This design was run with a modified .lib file in place of the original IHP SG13G2 PDK's. Gate delays, capacitances and power were changed (see the excerpt below), so these are not the results of the original IHP SG13G2. The PDK's .lef, .gds and wire RC files are unchanged.

[config.mk]
export PLATFORM = ihp-sg13g2
export DESIGN_NAME = ram_arbiter
export DESIGN_NICKNAME = d
export VERILOG_FILES = /design/src/rtl/mem_pkg.sv /design/src/rtl/rr_arbiter2.sv /design/src/rtl/ram_arbiter.sv
export SDC_FILE = /design/constraint.sdc
export NUM_CORES = 1
export LEC_CHECK = 0
export BUFFER_PORTS_ARGS = -buffer_cell sg13g2_buf_2
export CAP_MARGIN = 20
export CORE_MARGIN = 18
export CORE_UTILIZATION = 46
export CTS_CLUSTER_SIZE = 7
export DETAILED_ROUTE_END_ITERATION = 6
export GPL_TIMING_DRIVEN = 0
export LIB_FILES = /design/modified/sg13g2_stdcell_typ_1p20V_25C.lib
export PLACE_DENSITY = 0.81
export SLEW_MARGIN = 20
export SYNTH_ARGS = -nofsm -noshare
export SYNTH_HDL_FRONTEND = slang
export SYNTH_SLANG_ARGS = --single-unit
[constraint.sdc]
create_clock -name clk -period 8.4 [get_ports clk]
set_input_delay 1.26 -clock clk [delete_from_list [all_inputs] [get_ports clk]]
set_output_delay 1.26 -clock clk [all_outputs]
set_load 0.05 [all_outputs]
[src/rtl/mem_pkg.sv]
// mem_pkg: shared types and the byte-lane merge used by the RAM arbiter.
package mem_pkg;
  typedef enum logic {IDLE, RMW} arb_state_t;
  localparam int NUM_PORTS = 2;
  function automatic logic [31:0] strb_merge(input logic [31:0] wdata, input logic [31:0] old, input logic [3:0] strb);
    logic [31:0] m;
    for (int i = 0; i < 4; i++) m[8*i +: 8] = strb[i] ? wdata[8*i +: 8] : old[8*i +: 8];
    return m;
  endfunction
endpackage

[src/rtl/rr_arbiter2.sv]
// rr_arbiter2: two-way round-robin grant with the last-winner register.
module rr_arbiter2
  import mem_pkg::*;
(
  input  logic                 clk,
  input  logic                 reset,
  input  logic                 en,
  input  logic [NUM_PORTS-1:0] valid,
  output logic [NUM_PORTS-1:0] grant
);
  logic last_grant;
  always_comb begin
    grant = '0;
    if (en) grant = (valid == 2'b11) ? (last_grant ? 2'b01 : 2'b10) : valid;
  end
  always_ff @(posedge clk or posedge reset)
    if (reset) last_grant <= 1'b1;
    else if (|grant) last_grant <= grant[1];
endmodule

[src/rtl/ram_arbiter.sv]
// ram_arbiter: shares a single-ported word RAM between two byte-addressed ports,
// turning partial-strobe stores into a read-modify-write.
module ram_arbiter
  import mem_pkg::*;
#(
  parameter int ADDR_W = 16
) (
  input  logic        clk,
  input  logic        reset,
  input  logic        req_valid_0,
  output logic        req_ready_0,
  input  logic        req_we_0,
  input  logic [31:0] req_addr_0,
  input  logic [31:0] req_wdata_0,
  input  logic [3:0]  req_wstrb_0,
  output logic        resp_valid_0,
  output logic [31:0] resp_rdata_0,
  input  logic        req_valid_1,
  output logic        req_ready_1,
  input  logic        req_we_1,
  input  logic [31:0] req_addr_1,
  input  logic [31:0] req_wdata_1,
  input  logic [3:0]  req_wstrb_1,
  output logic        resp_valid_1,
  output logic [31:0] resp_rdata_1,
  output logic        ram_we,
  output logic [31:0] ram_addr,
  output logic [31:0] ram_wdata,
  input  logic [31:0] ram_rdata
);
  arb_state_t                      state, state_next;
  logic [NUM_PORTS-1:0]            grant, resp_valid_q;
  logic [NUM_PORTS-1:0][31:0]      resp_rdata_q;
  logic                            sel, accept, is_we, partial, rmw_owner, owner;
  logic [31:0]                     addr, wdata, rmw_data;
  logic [3:0]                      wstrb;
  logic [ADDR_W-1:0]               rmw_addr, word;
  rr_arbiter2 u_arb (
    .clk   (clk),
    .reset (reset),
    .en    (state == IDLE && !reset),
    .valid ({req_valid_1, req_valid_0}),
    .grant (grant)
  );
  assign req_ready_0 = grant[0];
  assign req_ready_1 = grant[1];
  assign accept = |grant;
  // With no grant sel stays 0, so the RAM address follows port 0 while idle.
  assign sel = grant[1];
  assign is_we = sel ? req_we_1 : req_we_0;
  assign addr = sel ? req_addr_1 : req_addr_0;
  assign wdata = sel ? req_wdata_1 : req_wdata_0;
  assign wstrb = sel ? req_wstrb_1 : req_wstrb_0;
  assign word = addr[ADDR_W+1:2];
  assign partial = is_we && wstrb != 4'h0 && wstrb != 4'hF;
  assign owner = (state == RMW) ? rmw_owner : sel;
  assign resp_valid_0 = resp_valid_q[0];
  assign resp_valid_1 = resp_valid_q[1];
  assign resp_rdata_0 = resp_rdata_q[0];
  assign resp_rdata_1 = resp_rdata_q[1];
  always_comb begin
    state_next = (state == IDLE && accept && partial) ? RMW : IDLE;
    ram_we = 1'b0;
    ram_addr = '0;
    ram_wdata = '0;
    if (!reset) begin
      ram_we = (state == RMW) || (accept && is_we && wstrb == 4'hF);
      ram_addr = {{(32-ADDR_W){1'b0}}, (state == RMW) ? rmw_addr : word};
      ram_wdata = (state == RMW) ? rmw_data : wdata;
    end
  end
  always_ff @(posedge clk or posedge reset)
    if (reset) begin
      state <= IDLE;
      rmw_addr <= '0;
      rmw_data <= '0;
      rmw_owner <= 1'b0;
      resp_valid_q <= '0;
      resp_rdata_q <= '0;
    end else begin
      state <= state_next;
      resp_valid_q <= '0;
      if (state == RMW || (accept && !partial)) begin
        resp_valid_q[owner] <= 1'b1;
        resp_rdata_q[owner] <= (state == RMW || is_we) ? 32'h0 : ram_rdata;
      end
      if (state == IDLE && accept && partial) begin
        rmw_addr <= word;
        rmw_data <= strb_merge(wdata, ram_rdata, wstrb);
        rmw_owner <= sel;
      end
    end
endmodule
[ihp-sg13g2_excerpts/config.mk]
# Excerpt of ihp-sg13g2/config.mk
# A value set with ?= is a default, which the design's own settings replace.
export DONT_USE_CELLS += \
sg13g2_lgcp_1 \
sg13g2_sighold \
sg13g2_slgcp_1 \
sg13g2_dfrbp_2
export MIN_ROUTING_LAYER    ?= Metal2
export MAX_ROUTING_LAYER    ?= Metal5
[ihp-sg13g2_excerpts/tech.lef]
# Excerpt of ihp-sg13g2/lef/sg13g2_tech.lef
LAYER Metal2
  TYPE ROUTING ;
  DIRECTION VERTICAL ;
  PITCH 0.48 ;
  WIDTH 0.20 ;
END Metal2
LAYER Metal3
  TYPE ROUTING ;
  DIRECTION HORIZONTAL ;
  PITCH 0.42 ;
  WIDTH 0.20 ;
END Metal3
LAYER Metal4
  TYPE ROUTING ;
  DIRECTION VERTICAL ;
  PITCH 0.48 ;
  WIDTH 0.20 ;
END Metal4
LAYER Metal5
  TYPE ROUTING ;
  DIRECTION HORIZONTAL ;
  PITCH 0.42 ;
  WIDTH 0.20 ;
END Metal5
# Excerpt of ihp-sg13g2/lef/sg13g2_stdcell.lef
SITE CoreSite
  CLASS CORE ;
  SIZE 0.48 BY 3.78 ;
END CoreSite
[ihp-sg13g2_excerpts/setRC.tcl]
# Excerpt of ihp-sg13g2/setRC.tcl
# kohm/um and pF/um, for estimates until the routed wires are extracted.
set_layer_rc -layer Metal2 -resistance 2.53519E-03 -capacitance 1.69121E-04
set_layer_rc -layer Metal3 -resistance 1.54329E-03 -capacitance 1.82832E-04
set_layer_rc -layer Metal4 -resistance 6.31424E-04 -capacitance 1.66454E-04
set_layer_rc -layer Metal5 -resistance 6.84051E-04 -capacitance 8.57431E-05
set_wire_rc -signal -resistance 2.07259E-03 -capacitance 1.73072E-04
set_wire_rc -clock -resistance 2.48603E-03 -capacitance 1.44812E-04
[ihp-sg13g2_excerpts/modified/cells.lib]
/* modified .lib: these are not the original PDK's values */
/* Excerpt of the modified library that the flow read. It holds, for a selection of cell families,
   the type with the most total area after synthesis of run 1. Some cells of the worst setup path
   after synthesis of run 1 are included. Delay tables are given for some arcs of that path, cut to
   the rows and columns near its slews and loads. Where several tables fit an arc's edges, the
   slowest sets its delay; tables that set no delay on this path are left out. Further tables are
   examples, with their first few index points only. Other cells, attributes and tables are omitted.
   */
/* /design/modified/sg13g2_stdcell_typ_1p20V_25C.lib (modified) */
library (sg13g2_stdcell_typ_1p20V_25C) {
  delay_model : table_lookup;
  capacitive_load_unit (1,pf);
  leakage_power_unit : "1pW";
  time_unit : "1ns";
  voltage_unit : "1V";
  nom_voltage : 1.2;
  power_lut_template (POWER_7x7ds1) {
    variable_1 : input_transition_time;
    variable_2 : total_output_net_capacitance;
  }
  lu_table_template (TIMING_DELAY_7x7ds1) {
    variable_1 : input_net_transition;
    variable_2 : total_output_net_capacitance;
  }
  power_lut_template (passive_POWER_7x1ds1) {
    variable_1 : input_transition_time;
  }
  cell (sg13g2_a22oi_1) {
    area : 10.8486;
    cell_leakage_power : 156.917;
    pin (Y) {
      direction : "output";
      function : "!((A1*A2)+(B1*B2))";
      max_capacitance : 0.3;
      timing () {
        related_pin : "A1";
        timing_sense : negative_unate;
        timing_type : combinational;
        cell_rise (TIMING_DELAY_7x7ds1) {
          index_1 ("0.0186, 0.0966");
          index_2 ("0.001, 0.0234, 0.039");
          values ( \
            "0.0616458, 0.211527, 0.314345", \
            "0.0935119, 0.249496, 0.352739" \
          );
        }
      }
    }
    pin (A1) {
      direction : "input";
      capacitance : 0.00273118;
    }
    pin (A2) {
      direction : "input";
      capacitance : 0.00272421;
    }
    pin (B1) {
      direction : "input";
      capacitance : 0.00267333;
    }
    pin (B2) {
      direction : "input";
      capacitance : 0.00265354;
    }
  }
  cell (sg13g2_and3_1) {
    area : 12.7008;
    cell_leakage_power : 256.659;
    pin (X) {
      direction : "output";
      function : "(A*B*C)";
      max_capacitance : 0.3;
      timing () {
        related_pin : "A";
        timing_sense : positive_unate;
        timing_type : combinational;
        cell_rise (TIMING_DELAY_7x7ds1) {
          index_1 ("0.0186, 0.0966, 0.174");
          index_2 ("0.001, 0.0234");
          values ( \
            "0.0916984, 0.168818", \
            "0.124134, 0.201774", \
            "0.147746, 0.226952" \
          );
        }
      }
    }
    pin (A) {
      direction : "input";
      capacitance : 0.0019525;
    }
    pin (B) {
      direction : "input";
      capacitance : 0.0019361;
    }
    pin (C) {
      direction : "input";
      capacitance : 0.00194231;
    }
  }
  cell (sg13g2_buf_8) {
    area : 23.5872;
    cell_leakage_power : 1052.89;
    pin (X) {
      direction : "output";
      function : "A";
      max_capacitance : 2.4;
      timing () {
        related_pin : "A";
        timing_sense : positive_unate;
        timing_type : combinational;
        cell_fall (TIMING_DELAY_7x7ds1) {
          index_1 ("0.0186, 0.0966");
          index_2 ("0.001, 0.1872");
          values ( \
            "0.0888875, 0.181303", \
            "0.141279, 0.235401" \
          );
        }
      }
    }
    pin (A) {
      direction : "input";
      capacitance : 0.00848012;
    }
  }
  cell (sg13g2_dfrbpq_1) {
    area : 48.9888;
    cell_leakage_power : 505.411;
    pin (Q) {
      direction : "output";
      function : "IQ";
      max_capacitance : 0.3;
      timing () {
        related_pin : "CLK";
        timing_sense : non_unate;
        timing_type : rising_edge;
        cell_rise (TIMING_DELAY_7x7ds1) {
          index_1 ("0.0186, 0.0966, 0.174");
          index_2 ("0.001, 0.0234, 0.039");
          values ( \
            "0.259478, 0.367783, 0.439688", \
            "0.321846, 0.431105, 0.503202", \
            "0.364456, 0.473515, 0.545594" \
          );
        }
      }
    }
    pin (CLK) {
      direction : "input";
      capacitance : 0.00315744;
      internal_power () {
        rise_power (passive_POWER_7x1ds1) {
          index_1 ("0.0186, 0.0966");
          values ( \
            "0.012041, 0.0116199" \
          );
        }
      }
    }
    pin (D) {
      direction : "input";
      capacitance : 0.00161837;
    }
    pin (RESET_B) {
      direction : "input";
      capacitance : 0.00579879;
    }
    ff (IQ,IQN) {
      clear : "RESET_B'";
      clocked_on : "CLK";
      next_state : "D";
    }
  }
  cell (sg13g2_inv_1) {
    area : 5.4432;
    cell_leakage_power : 82.5342;
    pin (Y) {
      direction : "output";
      function : "!(A)";
      max_capacitance : 0.3;
    }
    pin (A) {
      direction : "input";
      capacitance : 0.00235131;
    }
  }
  cell (sg13g2_inv_4) {
    area : 10.8864;
    pin (Y) {
      direction : "output";
      function : "!(A)";
      max_capacitance : 1.2;
      timing () {
        related_pin : "A";
        timing_sense : negative_unate;
        timing_type : combinational;
        cell_fall (TIMING_DELAY_7x7ds1) {
          index_1 ("0.0186, 0.0966, 0.174");
          index_2 ("0.001, 0.0936");
          values ( \
            "0.0182164, 0.080768", \
            "0.0358179, 0.131798", \
            "0.044726, 0.169822" \
          );
        }
      }
    }
    pin (A) {
      direction : "input";
      capacitance : 0.0092013;
    }
  }
  cell (sg13g2_mux2_1) {
    area : 18.144;
    cell_leakage_power : 371.972;
    pin (X) {
      direction : "output";
      function : "(!S*A0)+(S*A1)";
      max_capacitance : 0.3;
      timing () {
        related_pin : "S";
        timing_sense : negative_unate;
        timing_type : combinational;
        when : "(A0 * !A1)";
        cell_rise (TIMING_DELAY_7x7ds1) {
          index_1 ("0.0186, 0.0966, 0.174");
          index_2 ("0.001, 0.0234");
          values ( \
            "0.157164, 0.251333", \
            "0.202454, 0.296764", \
            "0.230619, 0.324894" \
          );
        }
      }
      internal_power () {
        related_pin : "S";
        rise_power (POWER_7x7ds1) {
          index_1 ("0.0186, 0.0966");
          index_2 ("0.001, 0.0234");
          values ( \
            "0.00698911, 0.00728217", \
            "0.00691878, 0.00719698" \
          );
        }
      }
    }
    pin (A0) {
      direction : "input";
      capacitance : 0.00283616;
    }
    pin (A1) {
      direction : "input";
      capacitance : 0.0029423;
    }
    pin (S) {
      direction : "input";
      capacitance : 0.00515132;
    }
  }
  cell (sg13g2_nand2b_1) {
    area : 9.072;
    cell_leakage_power : 128.618;
    pin (Y) {
      direction : "output";
      function : "!(!A_N*B)";
      max_capacitance : 0.3;
    }
    pin (A_N) {
      direction : "input";
      capacitance : 0.00217491;
    }
    pin (B) {
      direction : "input";
      capacitance : 0.00293461;
    }
  }
  cell (sg13g2_nand3b_1) {
    area : 12.7008;
    pin (Y) {
      direction : "output";
      function : "!(!A_N*B*C)";
      max_capacitance : 0.3;
      timing () {
        related_pin : "A_N";
        timing_sense : positive_unate;
        timing_type : combinational;
        cell_rise (TIMING_DELAY_7x7ds1) {
          index_1 ("0.0186, 0.0966, 0.174");
          index_2 ("0.001, 0.0234, 0.039");
          values ( \
            "0.0790674, 0.17208, 0.234478", \
            "0.12722, 0.221144, 0.283752", \
            "0.1578, 0.25236, 0.315052" \
          );
        }
      }
    }
    pin (A_N) {
      direction : "input";
      capacitance : 0.00215588;
    }
    pin (B) {
      direction : "input";
      capacitance : 0.0028839;
    }
    pin (C) {
      direction : "input";
      capacitance : 0.00290014;
    }
  }
  cell (sg13g2_nor2_1) {
    area : 7.2576;
    cell_leakage_power : 118.581;
    pin (Y) {
      direction : "output";
      function : "!(A+B)";
      max_capacitance : 0.3;
      timing () {
        related_pin : "B";
        timing_sense : negative_unate;
        timing_type : combinational;
        cell_rise (TIMING_DELAY_7x7ds1) {
          index_1 ("0.0186, 0.0966, 0.174");
          index_2 ("0.0234, 0.039, 0.0648, 0.108");
          values ( \
            "0.218249, 0.33537, 0.528038, 0.850769", \
            "0.264144, 0.381395, 0.574805, 0.89808", \
            "0.307384, 0.426308, 0.619625, 0.942817" \
          );
        }
      }
    }
    pin (A) {
      direction : "input";
      capacitance : 0.00252376;
    }
    pin (B) {
      direction : "input";
      capacitance : 0.00242282;
    }
  }
  cell (sg13g2_o21ai_1) {
    area : 9.072;
    cell_leakage_power : 173.497;
    pin (Y) {
      direction : "output";
      function : "!((A1+A2)*B1)";
      max_capacitance : 0.3;
      timing () {
        related_pin : "A2";
        timing_sense : negative_unate;
        timing_type : combinational;
        cell_fall (TIMING_DELAY_7x7ds1) {
          index_1 ("0.0186, 0.0966, 0.174");
          index_2 ("0.001, 0.0234");
          values ( \
            "0.0373563, 0.126989", \
            "0.0594373, 0.160304", \
            "0.0715077, 0.187769" \
          );
        }
      }
      internal_power () {
        related_pin : "B1";
        rise_power (POWER_7x7ds1) {
          index_1 ("0.0186, 0.0966, 0.174");
          index_2 ("0.001, 0.0234");
          values ( \
            "0.0012083, 0.00157471", \
            "0.00109887, 0.00140631", \
            "0.00120466, 0.00130311" \
          );
        }
      }
    }
    pin (A1) {
      direction : "input";
      capacitance : 0.00350641;
    }
    pin (A2) {
      direction : "input";
      capacitance : 0.00347422;
    }
    pin (B1) {
      direction : "input";
      capacitance : 0.00333802;
    }
  }
  cell (sg13g2_or4_1) {
    area : 14.5152;
    cell_leakage_power : 171.27;
    pin (X) {
      direction : "output";
      function : "(A+B+C+D)";
      max_capacitance : 0.3;
      timing () {
        related_pin : "A";
        timing_sense : positive_unate;
        timing_type : combinational;
        cell_rise (TIMING_DELAY_7x7ds1) {
          index_1 ("0.0186, 0.0966");
          index_2 ("0.001, 0.0234, 0.039");
          values ( \
            "0.074305, 0.15091, 0.199514", \
            "0.121693, 0.19813, 0.24675" \
          );
        }
      }
    }
    pin (A) {
      direction : "input";
      capacitance : 0.00232906;
    }
    pin (B) {
      direction : "input";
      capacitance : 0.00224744;
    }
    pin (C) {
      direction : "input";
      capacitance : 0.00221795;
    }
    pin (D) {
      direction : "input";
      capacitance : 0.00214406;
    }
  }
  cell (sg13g2_tielo) {
    area : 7.2576;
    cell_leakage_power : 87.3505;
    pin (L_LO) {
      direction : "output";
      function : "0";
    }
  }
}
(results with the modified .lib)
======== After elaboration in Yosys (flattened, before gate mapping) ========
Index checks and enable logic that the tools add are counted.
storage, ports and cells
  register bits ........................... 117
  output and inout bits ................... 133
  logic and storage cells ................. 55
operators by class
  magnitude comparators ................... 2
  equal/unequal tests ..................... 3
  multiplexer cells ....................... 25
  bitwise operators ....................... 1
  reduce and logical (&&, ||, !) cells .... 16
operators with widths
  cell                                                        number
  two-way mux 32 bit                                          5
  bitwise mux 64 bit                                          1
  demux 32 bit (select 1 bit)                                 1
  two-way mux 16 bit                                          2
  two-way mux 8 bit                                           4
  two-way mux 18 bit                                          1
  logical AND 1 bit                                           9
  two-way mux 2 bit                                           4
  two-way mux 1 bit                                           5
  == test 4 bit, second input constant                        1
  two-way mux 4 bit                                           1
  != test 4 bit, second input constant                        1
  nonzero test 4 bit                                          1
  logical OR 1 bit                                            3
  == test 2 bit, second input constant                        1
  zero test 1 bit                                             2
  less-than comparator 1 x 2 -> 1 bit, second input constant  1
  OR reduction 2 bit                                          1
  demux 1 bit (select 1 bit)                                  1
  greater-or-equal comparator 1 bit, second input constant    1
  NOT 1 bit                                                   1

======== Longest topological paths before layout ========
Gate-level depths: netlist of run 1.
  word-level depth ........................ 11
  mapped depth ............................ 10
  gate-level depth less buffers ........... 6

======== Cells and area by module ========
A second synthesis of run 1 with hierarchy kept.
second synthesis, totals
  cells, all modules ...................... 710
  area total of the unflattened synthesis .. 12,293.7 µm²
modules (own cells, without submodules)
  module       times used  cells an instance  area each (µm²)  sequential area each (µm²)
  ram_arbiter  1           701                12,177.6         5,682.7
  rr_arbiter2  1           9                  116.1            49.0

======== Least setup slack after synthesis of run 1 ========
OpenSTA, ideal clock, no wires.
  path type ............................... input to output
  start point ............................. input port req_valid_0
  end point ............................... output port ram_wdata[23]
  arrival ................................. 2.709 ns
  required time ........................... 7.140 ns
  setup slack ............................. 4.431 ns
  cell stages on the path ................. 9
  buffers on the path ..................... 3
  cell sequence ........................... nor2b_1 -> buf_4 -> nand3b_1 -> buf_4 -> inv_4 -> buf_8 -> mux2_1 -> o21ai_1 -> nor2_1
between the ends
  word-level cells in the longest chain between the ends .. 6
RTL lines
  element                         RTL line           text
  start: declaration              ram_arbiter.sv:10  input logic req_valid_0,
  == test 2 bit                   rr_arbiter2.sv:14  if (en) grant = (valid == 2'b11) ? (last_grant ? 2'b01 : 2'b10) : valid;
  two-way mux 2 bit (2 in a row)  rr_arbiter2.sv:14
  net req_ready_1                 ram_arbiter.sv:19  output logic req_ready_1,
  two-way mux 32 bit              ram_arbiter.sv:52  assign wdata = sel ? req_wdata_1 : req_wdata_0;
  two-way mux 32 bit              ram_arbiter.sv:69  ram_wdata = (state == RMW) ? rmw_data : wdata;
  two-way mux 32 bit              ram_arbiter.sv:66  if (!reset) begin
  end: declaration                ram_arbiter.sv:28  output logic [31:0] ram_wdata,
The timed path passes the listed nets, and every way through them passes these cells.

======== Worst setup path in the final report of run 1 ========
  start point ............................. input port req_valid_0
  end point ............................... output port ram_addr[4]
between the ends
  word-level cells in the longest chain between the ends .. 6
RTL lines
  element                         RTL line           text
  == test 2 bit                   rr_arbiter2.sv:14
  two-way mux 2 bit (2 in a row)  rr_arbiter2.sv:14
  two-way mux 18 bit              ram_arbiter.sv:51  assign addr = sel ? req_addr_1 : req_addr_0;
  two-way mux 16 bit              ram_arbiter.sv:68  ram_addr = {{(32-ADDR_W){1'b0}}, (state == RMW) ? rmw_addr : word};
  two-way mux 16 bit              ram_arbiter.sv:66
  end: declaration                ram_arbiter.sv:27  output logic [31:0] ram_addr,
Every way passes these cells.

======== Use of the excerpt's cells after synthesis of run 1 ========
instances and area
  cell type                      number  total area (µm²)
  dfrbpq_1                       117     5,731.7
  mux2_1                         64      1,161.2
  o21ai_1                        82      743.9
  a22oi_1                        67      726.9
  nand2b_1                       48      435.5
  and3_1                         33      419.1
  buf_8                          17      401.0
  inv_1                          73      397.4
  nor2_1                         49      355.6
  nand3b_1                       2       25.4
  or4_1                          1       14.5
  inv_4                          1       10.9
  tielo                          1       7.3
  types not in the excerpt (17)  190     1,908.7
  total                          745     12,339.0

======== Cell delays on the worst setup path before layout of run 1 ========
OpenSTA, ideal clock, no wires.
start of the path
  path type ............................... input to output
  input arrival ........................... 1.2600 ns
arc by arc
  cell type  timing arc  edges         input transition (ns)  fanout  load (pF)  cell delay (ns)  arrival at the output (ns)
  nor2b_1    B_N -> Y    rise -> rise  0.0000                 1       0.0038     0.1046           1.3646
  buf_4      A -> X      rise -> rise  0.0756                 6       0.0258     0.1718           1.5363
  nand3b_1   A_N -> Y    rise -> rise  0.0630                 1       0.0038     0.1182           1.6546
  buf_4      A -> X      rise -> rise  0.0586                 3       0.0205     0.1526           1.8072
  inv_4      A -> Y      rise -> fall  0.0551                 6       0.0442     0.0630           1.8702
  buf_8      A -> X      fall -> fall  0.0507                 10      0.0935     0.1567           2.0268
  mux2_1     S -> X      fall -> rise  0.0715                 1       0.0037     0.1991           2.2260
  o21ai_1    A2 -> Y     rise -> fall  0.0456                 1       0.0024     0.0507           2.2766
  nor2_1     B -> Y      fall -> rise  0.0433                 1       0.0500     0.4322           2.7088
end of the path
  arrival ................................. 2.7088 ns
  required time ........................... 7.1400 ns
  setup slack ............................. 4.4312 ns

(results with the modified .lib)
==> results list, run 1 <==
* Top post-synthesis cells by area: sg13g2_dfrbpq_1 (46%), sg13g2_mux2_1 (9.4%), sg13g2_o21ai_1 (6.0%)
* DR iter-0 viols: roughly 440
- Cell area after technology mapping: between 0.01 and 0.015 sq mm
- Final setup fails: 0
* DR WL/cell: between 30 and 40 microns
- Violations in the final reports: fanout limit
- The completed layout was analyzed and its total power is about 2400 uW.
* Inserted Clock Buffers: just under 50
- In this run, post-CTS repair resized a total of 0 instances.
- Number of failing hold endpoints at the final stage: 0
* Initial core utilization: 46.5%
- Core Box Area: approximately 0.027 sq mm
* Number of cells in the design after placement: about 1100
- The HPWL after detailed placement is between 20 and 30 mm.
- DR DRC count: 0
* Count of final max-slew check failures: 0
* Post-CTS Hold Fix Bufs: 0
- Antenna violations before repair: 0
- Together, buffers and inverters on the worst path number 7.
- Measured against its own limit, the worst slew margin works out to 83.4%.
* Leading area contributor after synthesis: sg13g2_dfrbpq_1
- Most common cell after layout, fill and taps aside: sg13g2_buf_2
* Vertical die dimension: around 200 microns
- Number of max-fanout violations in the final report: 1
* Worst Reg2Reg Path Length in Cells: 10
- Entering global routing, the biggest net connects 17 pins.
* Register bit total from synthesis: between 100 and 150
- IO Count: approximately 310
* Wire length of the first global-routing pass: between 50 and 60 mm
* Synthesized area per cell: between 15 and 20 sq um
* Area growth from synthesis to layout: 37.6%
- Number of global-route vias before repair: just over 7000
- WHS Path Cells: 2
- Global routing used around an eighth of the available tracks.
- Worst EP required: 7.14 ns
- The die is between 150 and 200 microns wide.
- Across the run, the number of max-cap violations was 0.
- Of the post-synthesis cell area, the dominant cell type holds 46.5%.
- In this run the power density over the cells is 142 mW/mm^2.
- Reg-to-reg slack, setup: around 5.9 ns
- The tree is rooted in a sg13g2_buf_8.
- Longest individual stage delay on the worst path: 0.36 ns
- Remaining antenna violation count after routing: 0
- Walking the worst path, the cells encountered are buf_2, nor2b_1, buf_4, nand3b_1, buf_4, inv_4, buf_8, buf_1, mux2_1, o21ai_1, nor2_1, buf_2.
* Number of cells produced by synthesis: roughly 750
* Clock Skew: 0.0111 ns
- Clock-pin slew was measured on the worst setup and hold paths at around 0.030 ns.
- Maximum fanout along the worst path: 8
* Clock latency of the later-clocked register in the worst-skew pair: roughly 0.56 ns
* I/O Buffers: approximately 260
- For the worst setup path, the data arrival time is approximately 3.2 ns.
- Unrepaired setup endpoints after global routing: false
* Post-CTS Setup Inserts: 0
- The final layout contains routed wiring with a total length of roughly 37 mm.
- Total number of vias: 7026
* Area of the die: 0.0399 sq mm
* Worst vdd rail ir drop: just under 4 mV
- Number of warnings printed during yosys synthesis: 1
- For this design the static power due to leakage is 1.07 uW.
- For this run, the top clock speed supported by timing is 223 MHz.
* Kind of start point of the critical path: input port
- For this run the aggregate overflow at the end of global routing stands at 0.
- The flow ran to the end, but the final reports show violations.
- Final instance count without filler cells: between 1000 and 1500
- Tapcell count: 0
- Sequential cells were found to cover 46.5% of the synthesized design area.
- Hold path start: rmw_data[4]
- Clk sink count: between 100 and 150
- The longest clock path from root to sink contains 3 buffers.
- Global routing consumed, on the Metal4 layer, 1.70% of the routing resources.
- Setup TNS after final layout: 0 ns
- Slowest-stage cell, CP: sg13g2_mux2_1
- Commonest non-fill, non-tap cells in the layout: sg13g2_buf_2 (277), sg13g2_dfrbpq_1 (117), sg13g2_buf_1 (103), sg13g2_o21ai_1 (82), sg13g2_inv_1 (73)
* Count of distinct cell types in the synthesized netlist: 30
* Classification of the worst setup path: in2out
- For this run, the post-layout net count is 1316.
- In the final layout, the share of cells above drive strength 1 is about a third.
- The worst hold path belongs to the class reg2reg.
* Metal3 track demand over resource in global routing: 18.4%
- Hold is met by about 0.45 ns.
* Core Rows: 43
* Transition at the pin with the smallest max-transition slack: about 0.42 ns
- 0 antenna diodes ended up in the layout.
- Family of cells with the greatest summed delay on the critical path: buffers and inverters
- After layout, the minimum clock period comes to 4.48 ns.
- Dividing the detail-routed via count by the number of cells gives slightly above 6.
- CTS tree: done
- The worst register-to-register path begins at state.
* Final period util: a little over half
- Number of optimization iterations in the first detailed-route pass: 5
- The worst setup path is captured at an output port.
- Maximum level of the CTS H-tree: 5
* Most heavily used metal layer in global routing: Metal2
- GRT Metal2 Usage: 29.0%
- In this run the critical register-to-register path is captured at rmw_addr[15].
- Cells fill between 60 and 70% of the core in the end.
* Worst Hold Endpoint: rmw_data[4]
- Routability-driven placement finished with a final weighted congestion of 0.569.
[metal layers]
metal / up-vias / wire length [microns]
Metal1: 3451 / -
Metal2: 3286 / 18400
Metal3: 287 / 15500
Metal4: 2 / 2700
Metal5: - / 2
[flip-flops by register name (all words and copies together), names as in the netlist]
name	cells
u_arb.last_grant	1
resp_rdata_0	32
rmw_owner	1
resp_valid_q	2
resp_rdata_1	32
rmw_data	32
rmw_addr	16
state	1
[kinds of logic (layout without fill, tap and decap cells)]
logic type	count (synthesis)	in the layout	share of synthesized area [%]
AO/OA/AOI/OAI	181	181	15.7
buffers and inverters	155	546	11.5
flip-flops	117	117	46.5
multiplexers	64	64	9.41
other	1	16	0.0588
AND/OR/NAND/NOR	227	227	16.9
[cells in the mapped netlist (all sizes together)]
library cell,n
a221oi,32
a22oi,67
and2,1
and3,33
buf,80
dfrbpq,117
inv,75
mux2,64
nand2,42
nand2b,48
nand3,2
nand3b,2
nand4,2
nor2,50
nor2b,35
nor3,8
nor4,2
o21ai,82
or2,1
or4,1
tielo,1
[power by group]
| group | internal, uW | total (uW) | switching, uW |
|---|---|---|---|
| registers | 1050 | 1090 | 45.7 |
| logic | 179 | 523 | 344 |
| clock network | 559 | 796 | 236 |
| total | 1780 | 2410 | 626 |
[how the worst max path moves through the flow]
stage / from / endpoint / slack (ns) / cells past startpoint
floorplan: reset / resp_rdata_0[0] / 3.64 / 3
global placement: reset / resp_rdata_0[20] / 2.54 / 3
detailed placement: req_valid_0 / ram_wdata[6] / 3.93 / 12
CTS: req_valid_0 / ram_wdata[6] / 3.92 / 12
global route: req_valid_0 / ram_wdata[4] / 3.76 / 12
finish: req_valid_0 / ram_addr[4] / 3.92 / 12
[stage by stage]
stage / area [sq um] / worst slack (ns)
2_1_floorplan: 12500 / 3.64
3_3_place_gp: 14800 / 2.54
3_5_place_dp: 15300 / 3.93
4_1_cts: 17000 / 3.92
5_1_grt: 17000 / 3.76
6_report: 17000 / 3.92
[area by class of cell]
cell class                      count  area [sq um]
Fill cell                        1352          9550
Sequential cell                   117          5730
Multi-Input combinational cell    472          5190
Timing Repair Buffer              331          2870
Clock buffer                       60          1660
Buffer                             80           998
Inverter                           75           415
Tie cell                           16           116
[worst min-delay path, stage by stage (launching register included)]
cell,delay (ns)
sg13g2_dfrbpq_1,0.29
sg13g2_nand2_1,0.06
sg13g2_o21ai_1,0.04
No activity file was read; power rests on OpenSTA's default activity.
==> inputs of run 2 (changes only) <==
--- a/config.mk
+++ b/config.mk
@@ -5,6 +5,7 @@
 export SDC_FILE = /design/constraint.sdc
 export NUM_CORES = 1
 export LEC_CHECK = 0
+export ABC_AREA = 1
 export BUFFER_PORTS_ARGS = -buffer_cell sg13g2_buf_2
 export CAP_MARGIN = 20
 export CORE_MARGIN = 18
@@ -13,7 +14,7 @@
 export DETAILED_ROUTE_END_ITERATION = 6
 export GPL_TIMING_DRIVEN = 0
 export LIB_FILES = /design/modified/sg13g2_stdcell_typ_1p20V_25C.lib
-export PLACE_DENSITY = 0.81
+export PLACE_DENSITY = 0.83
 export SLEW_MARGIN = 20
 export SYNTH_ARGS = -nofsm -noshare
 export SYNTH_HDL_FRONTEND = slang
==> constraint.sdc (replaced) <==
create_clock -name clk -period 3.81 [get_ports clk]
set_input_delay 0.5715 -clock clk [delete_from_list [all_inputs] [get_ports clk]]
set_output_delay 0.5715 -clock clk [all_outputs]
set_load 0.05 [all_outputs]
(results with the modified .lib)
==> results list, run 2 <==
* Final wirelength: 38.6 mm
- Maximum level of the CTS H-tree: 5
- During I/O placement, the number of pins put on the boundary was slightly above 300.
- The worst register-to-register path begins at state.
- Number of cells produced by synthesis: approximately 900
- The max-fanout violation count is 1.
- Top post-synthesis cells by area: sg13g2_dfrbpq_1 (42%), sg13g2_o21ai_1 (11%), sg13g2_nor2_2 (10%)
- The most used flip-flop cell after synthesis is sg13g2_dfrbpq_1.
- In this run switching power makes up between 30% and 40% of total power.
* DR DRC count: 0
- Most frequently used cell type in the post-synthesis netlist: sg13g2_o21ai_1
- Inserted Clock Buffers: ~50
- Routed length on Metal3: roughly 18 mm
* Antenna violations before repair: 0
- The critical path goes through buf_8, nor2_2, inv_4, nor2_2, buf_8, buf_4, buf_8, buf_4, buf_2, buf_2, nand2b_1, o21ai_1, a21oi_1, buf_2.
- Initial core utilization: around 47%
* Register Area: 0.00573 sq mm
- The first detailed-routing pass ran for 4 iterations.
- Area of the multi-input gates: around 0.0060 sq mm
* Maximum number of pins on one net before global-route repair: 17
- P_int: about 4600 uW
- DR iter-0 viols: 440
* Number of warnings printed during yosys synthesis: 1
- CTS saw around 120 sinks.
* Leading area contributor after synthesis: sg13g2_dfrbpq_1
* Final setup fails: 0
- Final hold slack: around 0.31 ns
- Metal2 Wirelength: between 15 and 20 mm
* NumNets Final: 1483
* Kind of start point of the critical path: register
- Maximum fanout along the worst path: 8
- Vertical die dimension: 208 microns
- The number of hold violations in the final report is 0.
- In this run the worst hold path is classified as in2reg.
- Across the run, the number of max-cap violations was 0.
* Worst Setup End Kind: output port
* Fraction of layout instances using a drive strength above 1: about 42%
* Worst EP required: ~3.2 ns
* Worst Reg2Reg Path Length in Cells: 19
- Setup TNS after final layout: 0 ns
- The commonest cells after synthesis are sg13g2_o21ai_1 (169), sg13g2_nor2_2 (126), sg13g2_dfrbpq_1 (117).
- Clock latency of the later-clocked register in the worst-skew pair: 0.55 ns
* Min cycle time layout: about 3.6 ns
* Worst Hold Endpoint: rmw_data[5]
* Core Box Area: ~0.029 sq mm
* Remaining antenna violation count after routing: 0
- The via count of the first global-routing pass came to around 7500.
* Unrepaired setup endpoints after global routing: false
- Ratio of total power to cell area: approximately 360 mW/mm^2
- Top-area cell type share of the netlist area: 42.2%
* GRT Util Overall: a little under an eighth
- Share of power burned in registers: a little over two fifths
* Root Buffer Master: sg13g2_buf_8
* Count of distinct cell types in the synthesized netlist: 22
* Transition at the pin with the smallest max-transition slack: 0.387 ns
* Core Rows: 45
* Total number of vias: around 7300
- The max-slew violation total from the final report came to 0.
- Headroom to the max-slew limit came out at 84.6%.
* Peak clock frequency supported by timing: 279 MHz
- Die width: 208 microns
* Hold path start: ram_rdata[5]
- Input and output buffers added on the ports amount to roughly 260.
- Arrival time at the worst endpoint: 3.01 ns
* Final period util: roughly 94%
- Combinational cells account for about 31% of the total power.
- Cell area after technology mapping: 0.0136 sq mm
* Number of buffers on the longest clock path: 3
- The share of total power dissipated in the clock network is 26.7%.
* Tapcell count: 0
* Worst vdd rail ir drop: roughly 7.0 mV
- Wire length of the first global-routing pass: 55.7 mm
- Sequential cells were found to cover 42.2% of the synthesized design area.
- Most common cell after layout, fill and taps aside: sg13g2_buf_2
* Slowest-stage cell, CP: sg13g2_dfrbpq_1
* Via count normalized by instance count: about 5.5
* Classification of the worst setup path: reg2out
* Post-CTS clock slew at the launch and capture registers of the worst setup and hold paths: about 0.04 ns
* Outcome: finished with violations
* Psw: 2000 uW
- Total inserted antenna cells: 0
* WHS Path Cells: 3
* FILL cells: 1540
- Measured on the finished design, the core utilization comes to between 60% and 70%.
* Bufs and invs on worst path: 9
- Final WS setup: ~0.23 ns
* Post-detailed-placement half-perimeter wirelength: roughly 32 mm
- Endpoint of the worst register-to-register path: rmw_addr[7]
* Length of routed Metal4 wiring: between 1.5 and 2 mm
* Family of cells with the greatest summed delay on the critical path: buffers and inverters
* Weighted congestion at the end of routability-driven global placement: ~0.6
- Commonest non-fill, non-tap cells in the layout: sg13g2_buf_2 (269), sg13g2_o21ai_1 (169), sg13g2_nor2_2 (126), sg13g2_dfrbpq_1 (117), sg13g2_buf_1 (112)
- Between clock sinks in the finished design, the worst skew comes to 0.00556 ns.
- DR WL/cell: around 30 microns
* Overflow after GRT: 0
- The largest single stage delay on the critical path is around 0.30 ns.
- Reg-to-reg slack, setup: approximately 0.26 ns
- Before CTS, the worst setup slack after placement is -0.390 ns.
* Violations in the final reports: fanout limit
- CTS tree: done
* Highest routed metal layer: Metal5
- After synthesis the netlist holds a flip-flop and latch count of 117.
- Area growth from synthesis to layout: 35.0%
- Leak pwr: 1.22 uW
- Area of the die: 0.0432 sq mm
* Synthesized area per cell: between 10 and 15 sq um
-- run 2: cell families (layout without fill, tap and decap cells) --
group / Yosys count / count (layout) / synth area share, %
AND/OR/NAND/NOR: 385 / 385 / 27.7
AO/OA/AOI/OAI: 245 / 245 / 16.5
other: 1 / 16 / 0.0535
flip-flops: 117 / 117 / 42.2
buffers and inverters: 158 / 555 / 13.5
-- run 2: power groups by stage --
stage	Clock [uW]	Combinational, uW	Sequential, uW
global placement	0	1980	2770
global route	1840	2190	2800
CTS	1770	2060	2760
finish	1750	2060	2760
floorplan	0	964	3280
detailed placement	0	2050	2770
-- run 2: area by class of cell --
class                           instances  share of cell area [%]
Tie cell                               16                   0.633
Buffer                                 81                    7.86
Multi-Input combinational cell        630                    32.7
Inverter                               77                    2.33
Timing Repair Buffer                  337                    16.1
Sequential cell                       117                    31.3
Clock buffer                           60                    9.07
-- run 2: worst max-delay path by stage --
stage	from	to	slack, ns	cells after the start
2_1_floorplan	reset	ram_wdata[22]	0.50	4
3_3_place_gp	reset	ram_wdata[27]	-0.20	6
3_5_place_dp	reset	rmw_addr[7]	-0.39	19
4_1_cts	state	ram_addr[6]	0.006	14
5_1_grt	state	ram_addr[3]	0.02	14
6_report	state	ram_addr[3]	0.23	14
-- run 2: worst min-delay path: cells and delay by family --
| kind | cells | cell delay [ns] |
|---|---|---|
| buffers and inverters | 1 | 0.09 |
| AOI/OAI and AO/OA | 2 | 0.14 |
-- run 2: timing repair --
action,CTS,global route
setup buffers,0,0
hold buffers,0,0
gates resized for setup,7,11
setup endpoints to repair,23,30
-- run 2: stage by stage --
step,instance area (sq um),cells,power [uW]
finish,18300,1318,6580
global route,18300,1318,6820
CTS,18300,1318,6590
detailed placement,16600,1258,4820
global placement,16000,1179,4750
floorplan,13700,921,4240
-- run 2: metal layers --
| layer | track usage (%) | up-vias |
|---|---|---|
| Metal2 | 27.6 | 3332 |
| Metal5 | 0 | - |
| Metal1 | - | 3767 |
| Metal3 | 19.4 | 193 |
| Metal4 | 0.692 | 2 |
==> inputs of run 3 (changes only) <==
--- a/config.mk
+++ b/config.mk
@@ -8,8 +8,10 @@
 export ABC_AREA = 1
 export BUFFER_PORTS_ARGS = -buffer_cell sg13g2_buf_2
 export CAP_MARGIN = 20
+export CELL_PAD_IN_SITES_DETAIL_PLACEMENT = 1
+export CELL_PAD_IN_SITES_GLOBAL_PLACEMENT = 1
 export CORE_MARGIN = 18
-export CORE_UTILIZATION = 46
+export CORE_UTILIZATION = 35
 export CTS_CLUSTER_SIZE = 7
 export DETAILED_ROUTE_END_ITERATION = 6
 export GPL_TIMING_DRIVEN = 0
(results with the modified .lib)
==> results list, run 3 (same netlist as run 2, synthesis figures left out) <==
- Maximum fanout along the worst path: 8
* Clock latency of the later-clocked register in the worst-skew pair: 0.55 ns
- The first routing iteration left approximately 290 violations.
- Worst Reg2Reg Path Length in Cells: 20
- The startpoint identified for the worst hold timing path is ram_rdata[15].
- Tapcell count: 0
- Total inserted antenna cells: 0
- I/O Buffers: between 200 and 300
* Length of routed Metal4 wiring: around 640 microns
- For this design, the slowest cell found on the critical path is sg13g2_dfrbpq_1.
- In the final routing, the length of wire on Metal2 measures about 23 mm.
- The max-slew violation total from the final report is 0.
- Maximum number of pins on one net before global-route repair: 17
* Final setup fails: 0
- At the pin with the least slew margin, the transition time is 0.425 ns.
* Most common cell on crit path: sg13g2_buf_2
* FILL cells: 2703
- DR DRC count: 0
- Number of max-fanout violations in the final report: 1
- Counting instances, the worst hold path has a depth of 3.
- Maximum level of the CTS H-tree: 5
* Wire length of the first global-routing pass: approximately 63 mm
- IR analysis of the VDD net gives a maximum drop of between 5 and 6 mV.
* Cell area after layout: 0.0184 sq mm
* Die width: 233 microns
- From bottom edge to top edge, the die measures between 200 and 250 microns.
- Headroom to the max-slew limit: 83.0%
* Clk sink count: roughly 120
- The die covers about 0.054 sq mm.
- Arrival time at the worst endpoint: between 2 and 3 ns
- Total number of vias: approximately 7300
- Core Box Area: 0.0378 sq mm
* Reg2reg start: state
- Total power: ~6600 uW
* Reg-to-reg slack, setup: 0.40 ns
- Min cycle time layout: 3.56 ns
- CP cell instances: buf_8, nor2_2, inv_4, nor2_2, buf_8, buf_2, buf_4, buf_8, buf_2, buf_2, nand2b_1, o21ai_1, a21oi_1, buf_2
- Using the TritonRoute via totals, the vias-per-cell ratio works out to approximately 5.6.
* Number of global-route vias before repair: approximately 8000
* Final period util: between 90% and 100%
- Metal4 usage: less than 1%
* Leak pwr: between 1.5 and 2 uW
* Number of optimization iterations in the first detailed-route pass: 4
- Root Buffer Master: sg13g2_buf_8
- After detailed placement, the total cell area comes to between 0.015 and 0.02 sq mm.
- In the global route stage, Metal3 resource usage came out at approximately 17%.
- Endpoint of the worst register-to-register path: rmw_addr[6]
* GRT Metal2 Usage: 25.1%
- During I/O placement, the number of pins put on the boundary was roughly 310.
- Violations in the final reports: fanout limit
- Kind of start point of the critical path: register
- The initialized floorplan defines between 50 and 60 standard-cell rows.
- In this run the worst hold path is classified as in2reg.
- Routed length on Metal3: 19.6 mm
* Final wirelength: 42.8 mm
- Worst Setup End Kind: output port
- The number of hold violations in the final report came to 0.
- GRT Util Overall: 10.3%
- Overflow after GRT: 0
- Dividing the detail-routed wire length by the instance count gives 32.5 microns.
* Peak clock frequency supported by timing: about 280 MHz
- Area growth from synthesis to layout: 35.2%
* Classification of the worst setup path: reg2out
- Ratio of total power to cell area: 359 mW/mm^2
* Post-CTS clock slew at the launch and capture registers of the worst setup and hold paths: ~0.040 ns
- Unrepaired setup endpoints after global routing: false
* Remaining antenna violation count after routing: 0
- CTS tree: done
- Most heavily used metal layer in global routing: Metal2
- Commonest non-fill, non-tap cells in the layout: sg13g2_buf_2 (267), sg13g2_o21ai_1 (169), sg13g2_nor2_2 (126), sg13g2_dfrbpq_1 (117), sg13g2_buf_1 (112)
- Data on the critical path is required at its endpoint by roughly 3.2 ns.
* NumNets Final: around 1500
* Worst Hold Endpoint: rmw_data[15]
- On the worst path, the slowest cell contributes a delay of 0.30 ns.
- Routability-driven placement finished with a final weighted congestion of 0.572.
- Post-detailed-placement half-perimeter wirelength: 35.0 mm
- On the final layout, the worst clock skew is ~0.0039 ns.
* Initial core utilization: a little over a third
- Inserted Clock Buffers: 49
* Number of buffers on the longest clock path: 3
- The number of antenna violations at the first check in global routing was 0.
* Outcome: finished with violations
* Fraction of layout instances using a drive strength above 1: between 40% and 50%
- Max-cap violations in this run came to 0.
- Most common cell after layout, fill and taps aside: sg13g2_buf_2
[run 3: cell types whose count changed in the layout (fill, tap and decap cells not counted)]
cell	delta
sg13g2_buf_4	+3
sg13g2_buf_2	-2
[run 3: area by class of cell]
class	count	area [sq um]	share of cell area, %
Inverter	77	426	2.32
Timing Repair Buffer	338	3000	16.3
Tie cell	16	116	0.632
Clock buffer	60	1660	9.06
Buffer	81	1420	7.75
Multi-Input combinational cell	630	6000	32.7
Sequential cell	117	5730	31.2
[run 3: repair_timing]
action                     in CTS  in global routing
setup buffers                   0                  2
pin swaps                       0                  1
hold buffers                    0                  0
setup endpoints to repair      45                 37
resized for setup              10                 12
[run 3: critical path, delay by kind of cell (launching register included)]
family                 cells  cell delay, ns
and+or+nand+nor            3            0.40
AOI/OAI and AO/OA          2            0.17
buffers and inverters      9            1.53
DFF                        1            0.30
[run 3: how the worst max path moves through the flow]
stage | from | to | slack [ns]
5_1_grt | state | ram_addr[11] | 0.003
3_3_place_gp | reset | ram_wdata[30] | -0.19
4_1_cts | state | ram_addr[3] | 0.002
3_5_place_dp | reset | rmw_addr[6] | -0.46
6_report | state | ram_addr[11] | 0.25
2_1_floorplan | reset | ram_wdata[22] | 0.50
[run 3: report_power, final]
group	switching (uW)	internal, uW
combinational	1320	761
sequential	166	2590
clock	533	1230
total	2020	4580
[run 3: metal layers]
metal	part of all wire [%]	up-vias
Metal1	-	3761
Metal2	53	3467
Metal3	46	103
Metal4	1.5	0
Metal5	0	-
[run 3: per-stage QoR]
step	hold slack [ns]	setup TNS, ns	instances	utilization [%]	setup slack, ns
3_5_place_dp	0.451	-7.45	1257	43.8	-0.462
2_1_floorplan	0.423	0	921	-	0.504
3_3_place_gp	0.445	-4.80	1179	42.4	-0.195
6_report	0.306	0	1319	48.5	0.254
5_1_grt	0.286	0	1319	48.5	0.00328
4_1_cts	0.275	0	1317	48.3	0.00203
